File: src/rtl/avl_req_queue.sv
// avl_req_queue: request FIFO + Avalon issue stage with read throttling and registered read return; optional stats via AVL_REQ_QUEUE_STATS_EN
module avl_req_queue #(
  parameter int ADDR_WIDTH = 32,
  parameter int LINE_WIDTH = 256,
  parameter int DEPTH      = 4,
  parameter int MAX_RD     = 4
) (
  input  logic                          clk,
  input  logic                          reset_n,
  input  logic                          req_valid,
  output logic                          req_ready,
  input  logic                          req_rw,
  input  logic [ADDR_WIDTH-1:0]         req_addr,
  input  logic [LINE_WIDTH-1:0]         req_wdata,
  input  logic [LINE_WIDTH/8-1:0]       req_be,
  input  logic                          avl_ready,
  output logic [ADDR_WIDTH-1:0]         avl_addr,
  output logic [LINE_WIDTH-1:0]         avl_wdata,
  output logic [LINE_WIDTH/8-1:0]       avl_be,
  output logic [2:0]                    avl_size,
  output logic                          avl_write_req,
  output logic                          avl_read_req,
  output logic                          avl_burstbegin,
  input  logic [LINE_WIDTH-1:0]         avl_rdata,
  input  logic                          avl_rdata_valid,
  output logic                          rsp_valid,
  output logic [LINE_WIDTH-1:0]         rsp_data,
  output logic [$clog2(MAX_RD+1)-1:0]   rd_outstanding,
  output logic                          idle,
`ifdef AVL_REQ_QUEUE_STATS_EN
  output logic [31:0]                   stat_rd,
  output logic [31:0]                   stat_wr,
  output logic [31:0]                   stat_stall,
`endif
  output logic                          err
);
  localparam int CW = $clog2(DEPTH + 1);
  localparam int PW = $clog2(DEPTH);
  localparam int RW = $clog2(MAX_RD + 1);
  localparam logic [1:0] S_EMPTY    = 2'd0;
  localparam logic [1:0] S_THROTTLE = 2'd1;
  localparam logic [1:0] S_ISSUE    = 2'd2;
  logic                    q_rw   [DEPTH];
  logic [ADDR_WIDTH-1:0]   q_addr [DEPTH];
  logic [LINE_WIDTH-1:0]   q_wdata[DEPTH];
  logic [LINE_WIDTH/8-1:0] q_be   [DEPTH];
  logic [PW-1:0] wr_ptr, rd_ptr;
  logic [CW-1:0] count;
  logic [1:0]    state;
  logic          head_rw, push, pop, rd_inc, rd_dec;
  // decode issue state from the FIFO head and the outstanding-read count
  always_comb begin
    head_rw = q_rw[rd_ptr];
    state   = (count == '0) ? S_EMPTY :
              (!head_rw && rd_outstanding == RW'(MAX_RD)) ? S_THROTTLE : S_ISSUE;
    req_ready      = count != CW'(DEPTH);
    push           = req_valid && req_ready;
    pop            = state == S_ISSUE && avl_ready;
    rd_inc         = pop && !head_rw;
    rd_dec         = avl_rdata_valid && rd_outstanding != '0;
    avl_write_req  = state == S_ISSUE && head_rw;
    avl_read_req   = state == S_ISSUE && !head_rw;
    avl_burstbegin = state == S_ISSUE;
    avl_addr       = q_addr[rd_ptr];
    avl_wdata      = q_wdata[rd_ptr];
    avl_be         = q_be[rd_ptr];
    avl_size       = 3'd1;
    idle           = count == '0 && rd_outstanding == '0;
  end
  // FIFO storage needs no reset; validity is tracked by count
  always_ff @(posedge clk) begin
    if (push) begin
      q_rw[wr_ptr]    <= req_rw;
      q_addr[wr_ptr]  <= req_addr;
      q_wdata[wr_ptr] <= req_wdata;
      q_be[wr_ptr]    <= req_be;
    end
  end
  // pointers, occupancy, outstanding reads, response register and sticky error
  always_ff @(posedge clk or negedge reset_n) begin
    if (!reset_n) begin
      wr_ptr         <= '0;
      rd_ptr         <= '0;
      count          <= '0;
      rd_outstanding <= '0;
      rsp_valid      <= 1'b0;
      rsp_data       <= '0;
      err            <= 1'b0;
    end else begin
      if (push) wr_ptr <= wr_ptr + PW'(1);
      if (pop) rd_ptr <= rd_ptr + PW'(1);
      if (push && !pop) count <= count + CW'(1);
      else if (pop && !push) count <= count - CW'(1);
      if (rd_inc && !rd_dec) rd_outstanding <= rd_outstanding + RW'(1);
      else if (rd_dec && !rd_inc) rd_outstanding <= rd_outstanding - RW'(1);
      rsp_valid <= avl_rdata_valid;
      if (avl_rdata_valid) rsp_data <= avl_rdata;
      if (avl_rdata_valid && rd_outstanding == '0) err <= 1'b1;
    end
  end
`ifdef AVL_REQ_QUEUE_STATS_EN
  // saturating issue and stall counters
  always_ff @(posedge clk or negedge reset_n) begin
    if (!reset_n) begin
      stat_rd    <= '0;
      stat_wr    <= '0;
      stat_stall <= '0;
    end else begin
      if (rd_inc && stat_rd != '1) stat_rd <= stat_rd + 32'd1;
      if (pop && head_rw && stat_wr != '1) stat_wr <= stat_wr + 32'd1;
      if (state == S_ISSUE && !avl_ready && stat_stall != '1) stat_stall <= stat_stall + 32'd1;
    end
  end
`endif
endmodule

File: config.mk
export PLATFORM = asap7
export DESIGN_NAME = avl_req_queue
export DESIGN_NICKNAME = d
export VERILOG_FILES = /design/src/rtl/avl_req_queue.sv
export SDC_FILE = /design/constraint.sdc
export NUM_CORES = 1
export LEC_CHECK = 0
export BUFFER_PORTS_ARGS = -buffer_cell BUFx4_ASAP7_75t_R
export CORE_UTILIZATION = 40
export CORNER = BC
export CTS_CLUSTER_SIZE = 40
export DETAILED_ROUTE_END_ITERATION = 8
export REMOVE_ABC_BUFFERS = 1
export SYNTH_ARGS = -nofsm -noshare
export SYNTH_HDL_FRONTEND = slang
export SYNTH_SLANG_ARGS = --single-unit
File: constraint.sdc
# times in ps, capacitances in fF
create_clock -name clk -period 720 [get_ports clk]
set_input_delay 36 -clock clk [delete_from_list [all_inputs] [get_ports clk]]
set_output_delay 36 -clock clk [all_outputs]
set_load 0.5 [all_outputs]
==> metrics.cfg, run 1 <==
[outcome]
outcome = finished with violations
violations = negative hold slack, max-slew violations

[synthesis]
yosys_register_bits = 1552
synth-seq-area-share_pct = 48.2
yosysWarningCount = 1
netlist-cell-type-count = 32
syn-instance-count = 7445
synth.avg_cell_area_um2 = 0.133
synth_compound_area_share_pct = 24.2
synth_xor_area_share_pct = 0.114
synth_comb_area_leader = compound AO/OA/AOI/OAI gates
fraction_of_the_mapped_netlist_area_in_simple_logic_gates_pct = 19.6
synthAdderAreaFrac_pct = 0
syn-cell-area_um2 = 987

[grt]
grt_max_degree = 211
wire_length_of_the_first_global_routing_pass_um = 41100
grt_pass1_vias = 69842
track_usage_pct = 12.2
globalRoute.totalOverflow = 0

[clock_network]
cts.clk_slew.worst_paths_ps = 14
cts-root-to-sink-buffers = 3
numCtsBuffers = 83
clock_latency_reported_for_the_late_side_of_the_worst_skew_pair_ps = 81
cts_root_buffer = BUFx16f
cts_resized = 0
cts_tree = built
clock-sinks = 1552
clock_h_tree_levels = 3

[power_and_ir_drop]
seq_power_share_pct = 36.3
power.combinational.fraction_pct = 47.9
netSwitchingPower_w = 0.00627
cellInternalPower_w = 0.0129
powerDensity_nw_per_um2 = 14600
power_leakage_nw = 757
switch_share_pct = 32.8
peakVddDrop_v = 0.00647
report.power.total_w = 0.0191
clockPowerShare_pct = 15.8

[timing]
timing.clock.skew_ps = 10.1
finalHoldViolCount = 1
final_min_period_over_clock_period_pct = 84.4
maxClockFrequency_mhz = 1650
grt_setup_unrepaired = false
final.hold.worst_slack_ps = -0.658
max-slew-margin-rel_pct = -14.5
smallest_setup_slack_after_layout_ps = 113
worst_pin_slew_ps = 367
final-max-slew-violation-count = 47
timing.final.crit_period_ps = 607
setup_violations = 0

[setup_path]
setup.worst_path.class = flip-flop to primary output
worst_path_max_delay_cell = BUFx6f
critical_path_required_ps = 684
crit_path_max_incr_delay_ps = 70
setup.worst_path.end_class = primary output
crit_path_max_fanout = 104
crit_path_cell_trace = BUFx6f > BUFx6f > BUFx6f > OA211x2 > AO21x1 > BUFx4
critical_path.startpoint_type = flip-flop
cp_data_arrival_time_ps = 571
critical_path.most_common_cell = BUFx6f

[worst_hold_path]
worstHoldPathType = primary input to asynchronous set/reset pin

[detailed_routing]
drt-vias-per-instance = 6.95
vias = 79081
drt-wirelength-per-cell_um = 2.53
finalWirelength_um = 28800
drt_drc_violations_left = 0
initialDrtViolationCount = 1687
dr.pass1.iters = 4
detail-route-antenna-nets = 0

[layout]
final_nets = 11432
layout.cells.most_common_list = BUFx2 (2376), AO21x1 (1865), NOR2x1 (1543)
mostFrequentLayoutCell = BUFx2
instances_no_fill = 11375
fill_cells = 12074
fraction_of_layout_instances_using_a_drive_strength_above_1_pct = 40.6
layout-area-overhead-vs-synth_pct = 32.7
non_filler_cell_area_final_um2 = 1310
insertedDiodeCount = 0

[place]
numPlacedInstances = 8855
postPlaceCellArea_um2 = 1090
io_buffers = 1167
globalplace.congestion = 0.737
detailedPlacementHpwl_um = 18900
pre_cts_slack_ps = 320

[floorplanning]
design.portCount = 1171
core.rowCount = 183
initial_utilization_pct = 40.3
die-area_um2 = 2670
placeableCoreArea_um2 = 2450
die_width_um = 51.7
dieHeight_um = 51.7

[run]
drv_cap = 0

==> per-layer routing <==
| metal | vias to the layer above | part of all wire (%) | wire, um | track usage (%) |
|---|---|---|---|---|
| M1 | 30645 | - | - | - |
| M3 | 4934 | 48 | 13700 | 24.3 |
| M5 | 14 | 5.6 | 1600 | 4.85 |
| M6 | 4 | 0.021 | 6 | 0.00230 |
| M2 | 42610 | 35 | 9970 | 26.1 |
| M4 | 874 | 12 | 3440 | 4.65 |
| M7 | - | 0.14 | 41 | 0.225 |
==> cells by family (layout without fill, tap and decap cells) <==
family | Yosys count | after routing
buf+inv | 1156 | 4359
other cells | 2 | 271
simple gates | 2212 | 2212
compound gates | 2516 | 2516
xor+xnor | 7 | 7
flops | 1552 | 1552
==> worst max-delay path: cells and delay by family (launching register included) <==
kind / cells / cell delay, ps
compound gates: 2 / 70
buf+inv: 4 / 169
flops: 1 / 55
==> worst paths after layout <==
path / start / end / slack, ps / cells after the start
setup / recovery: rd_ptr[0] / avl_wdata[136] / 113 / 6
hold / removal: reset_n / rsp_data[236] / -0.7 / 2
setup reg to reg: count[0] / q_wdata[2][23] / 320 / 8
hold reg to reg: err / err / 47 / 2
max in group asynchronous: reset_n / rsp_data[8] / 528 / 3
min in group clk: req_be[12] / q_be[1][12] / 5 / 4
==> power by group through the flow <==
stage / Clock [W] / Sequential (W) / Combinational [W]
2_1_floorplan: 0 / 0.00709 / 0.00902
3_3_place_gp: 0 / 0.00704 / 0.00834
3_5_place_dp: 0 / 0.00705 / 0.00837
4_1_cts: 0.00304 / 0.00695 / 0.00892
5_1_grt: 0.00314 / 0.00703 / 0.00959
6_report: 0.00302 / 0.00695 / 0.00917
==> registers in the layout, indices dropped and copies added (netlist names) <==
signal	flops
rsp_data	256
q_be	128
wr_ptr	2
err	1
rsp_valid	1
q_rw	4
rd_outstanding	3
q_addr	128
q_wdata	1024
count	3
rd_ptr	2
==> final cells by class <==
class | count | area (um2) | area share [%]
Inverter | 591 | 25.9 | 1.98
Sequential cell | 1552 | 476 | 36.4
Clock inverter | 29 | 3.95 | 0.302
Timing Repair Buffer | 3616 | 302 | 23.0
Clock buffer | 123 | 42.5 | 3.24
Tie cell | 271 | 11.9 | 0.905
Multi-Input combinational cell | 4735 | 434 | 33.2
Tap cell | 458 | 13.4 | 1.02
==> timing repair <==
item                        CTS  global route
setup buffers                 0             0
setup endpoints to repair     0             0
hold buffers               1804           562
hold endpoints to repair   1688           601
==> synth_stat cells <==
library cell | n | area share, %
INVx1 | 591 | 2.6
AO33x2 | 1 | 0.015
XOR2x2 | 1 | 0.016
AND2x2 | 3 | 0.027
OR3x1 | 2 | 0.018
BUFx3 | 204 | 1.8
AND5x1 | 1 | 0.012
AO21x1 | 1865 | 17
BUFx4f | 9 | 0.11
NOR2x1 | 1543 | 14
DFFHQNx1 | 1284 | 38
OR2x2 | 323 | 2.9
XNOR2x2 | 6 | 0.097
NOR3x1 | 1 | 0.016
BUFx12f | 33 | 0.88
OAI21x1 | 320 | 3.8
OR4x1 | 1 | 0.010
AOI211x1 | 1 | 0.018
NAND2x1 | 327 | 2.9
AND4x1 | 1 | 0.010
DFFASRHQNx1 | 268 | 10
TIELOx1 | 1 | 0.0044
AND3x1 | 8 | 0.071
BUFx2 | 315 | 2.3
AND2x4 | 1 | 0.015
BUFx6f | 4 | 0.059
AOI21x1 | 3 | 0.035
TIEHIx1 | 1 | 0.0044
OA21x2 | 3 | 0.031
AO22x1 | 1 | 0.013
OA211x2 | 322 | 3.8
OR5x1 | 1 | 0.012
==> through the flow <==
stage	TNS (ps)	util, %
after floorplan	-4099910	-
after global placement	0	44.5
after detailed placement	0	44.5
after CTS	0	51.7
after global routing	0	53.4
final	0	53.4
Note: power is estimated with default switching activity, not from simulation.
==> run 2, diff against run 1 <==
- clock period: 720 -> 550 ps (I/O delays scaled with it)
==> metrics.cfg, run 2 (same netlist as run 1, synthesis figures left out) <==
[setup_path]
crit_path_max_fanout = 84
crit_path_cell_trace = BUFx3 > BUFx6f > OA211x2 > AO21x1 > BUFx4
crit_path_max_incr_delay_ps = 69
cp_data_arrival_time_ps = 401
setup.worst_path.end_class = primary output
critical_path_required_ps = 523
critical_path.startpoint_type = flip-flop
worst_path_max_delay_cell = DFFASRHQNx1
setup.worst_path.class = flip-flop to primary output

[timing]
timing.final.crit_period_ps = 428
finalSetupTns_ps = 0
finalHoldViolCount = 0
final_min_period_over_clock_period_pct = 77.9
timing.clock.skew_ps = 9.34
grt_setup_unrepaired = false
final-max-slew-violation-count = 14
worst_pin_slew_ps = 335
smallest_setup_slack_after_layout_ps = 122
setup_violations = 0
maxClockFrequency_mhz = 2330
max-slew-margin-rel_pct = -4.74

[floorplanning]
initial_utilization_pct = 40.3
core.rowCount = 183
dieHeight_um = 51.7
die-area_um2 = 2670
design.portCount = 1171
placeableCoreArea_um2 = 2450
die_width_um = 51.7

[grt]
wire_length_of_the_first_global_routing_pass_um = 41200
track_usage_pct = 12.3
grt_pass1_vias = 69615
grt_max_degree = 205
globalRoute.totalOverflow = 0

[detailed_routing]
m4WireLength_um = 3740
detail-route-antenna-nets = 0
drt_drc_violations_left = 0
routed-wl-m3_um = 13900
drt-wirelength-per-cell_um = 2.51
routed_length_on_m2_um = 10200
initialDrtViolationCount = 1859
drt-vias-per-instance = 6.89
finalWirelength_um = 29600
dr.pass1.iters = 4
vias = 81489

[clock_network]
cts_tree = built
postCtsSetupRepairBufs = 0
clock_latency_reported_for_the_late_side_of_the_worst_skew_pair_ps = 80
cts_root_buffer = BUFx16f
clock-sinks = 1552
cts.clk_slew.worst_paths_ps = 20
numCtsBuffers = 83
cts-root-to-sink-buffers = 3
clock_h_tree_levels = 3

[worst_hold_path]
worstHoldPathType = primary input to flip-flop

[outcome]
outcome = finished with violations
violations = max-slew violations

[power_and_ir_drop]
peakVddDrop_v = 0.00871
power_leakage_nw = 783
powerDensity_nw_per_um2 = 18800

[layout]
fill_cells = 11737
top_register = q_wdata
largest_registers = q_wdata (1024), rsp_data (256)
final_nets = 11879
fraction_of_layout_instances_using_a_drive_strength_above_1_pct = 43.0
mostFrequentLayoutCell = BUFx2
largest_register_ffs = 1024
layout.cells.most_common_list = BUFx2 (2753), AO21x1 (1865), NOR2x1 (1543)
insertedDiodeCount = 0
layout-area-overhead-vs-synth_pct = 36.5

[run]
drv_cap = 0

[place]
detailedPlacementHpwl_um = 19500
io_buffers = 1167
globalplace.congestion = 0.750
pre_cts_slack_ps = 230

## run 2: cell count changes in the layout (fill, tap and decap cells not counted), moves of 2 or more
cell	previous run	this run
BUFx12	12	15
BUFx6f	35	56
INVx3	17	10
BUFx3	46	97
CKINVDCx6p67	0	2
BUFx24	79	83
INVx8	3	1
BUFx2	2376	2753
INVx2	2	0
## run 2: layout make-up
type,instances,area (um2),share of cell area (%)
Tap cell,458,13.4,0.991
Multi-Input combinational cell,4735,434,32.2
Sequential cell,1552,476,35.3
Inverter,591,25.9,1.92
Clock inverter,25,4.68,0.347
Timing Repair Buffer,4063,337,25.0
Clock buffer,130,44.5,3.30
Tie cell,271,11.9,0.880
## run 2: critical path, delay by kind of cell, from the launching register on
family | cells | cell delay [ps]
AO/OA/AOI/OAI | 2 | 78
flip-flops | 1 | 69
buffers and inverters | 3 | 86
## run 2: repair_timing
action                     CTS  global route
hold buffers              1817           925
hold endpoints to repair  1630           943
resized for setup            0             0
## run 2: power breakdown
group          total (W)  internal (W)  switching [W]
clock network    0.00408       0.00245        0.00163
registers        0.00910       0.00760        0.00150
logic             0.0121       0.00693        0.00516
## run 2: worst paths after layout
kind / endpoint / slack, ps / cells past startpoint / from
max: avl_wdata[239] / 122 / 5 / rd_ptr[0]
min: rsp_data[232] / 6 / 6 / avl_rdata[232]
max reg2reg: q_wdata[1][91] / 203 / 8 / count[0]
min reg2reg: err / 47 / 2 / err
max in group asynchronous: wr_ptr[1] / 474 / 5 / reset_n
min in group asynchronous: rsp_data[57] / 10 / 5 / reset_n
## run 2: through the flow
stage / total power, W / util [%] / hold slack (ps) / area [um2] / cells
finish: 0.0253 / 54.9 / 6.31 / 1350 / 11825
global route: 0.0261 / 54.9 / -2.08 / 1350 / 11825
CTS: 0.0249 / 52.2 / -51.4 / 1280 / 10899
detailed placement: 0.0203 / 44.8 / 46.4 / 1100 / 8927
global placement: 0.0202 / 44.8 / 46.3 / 1100 / 8927
floorplan: 0.0191 / - / 10.6 / 948 / 7149
## run 2: metal layers
metal  global-route usage [%]  vias up  share of wire (%)
M4                       4.74      896                 13
M2                       26.4    43590                 34
M7                      0.211        -               0.24
M3                       23.8     5423                 47
M1                          -    31542                  -
M6                     0.0782        8               0.10
M5                       5.31       30                5.8
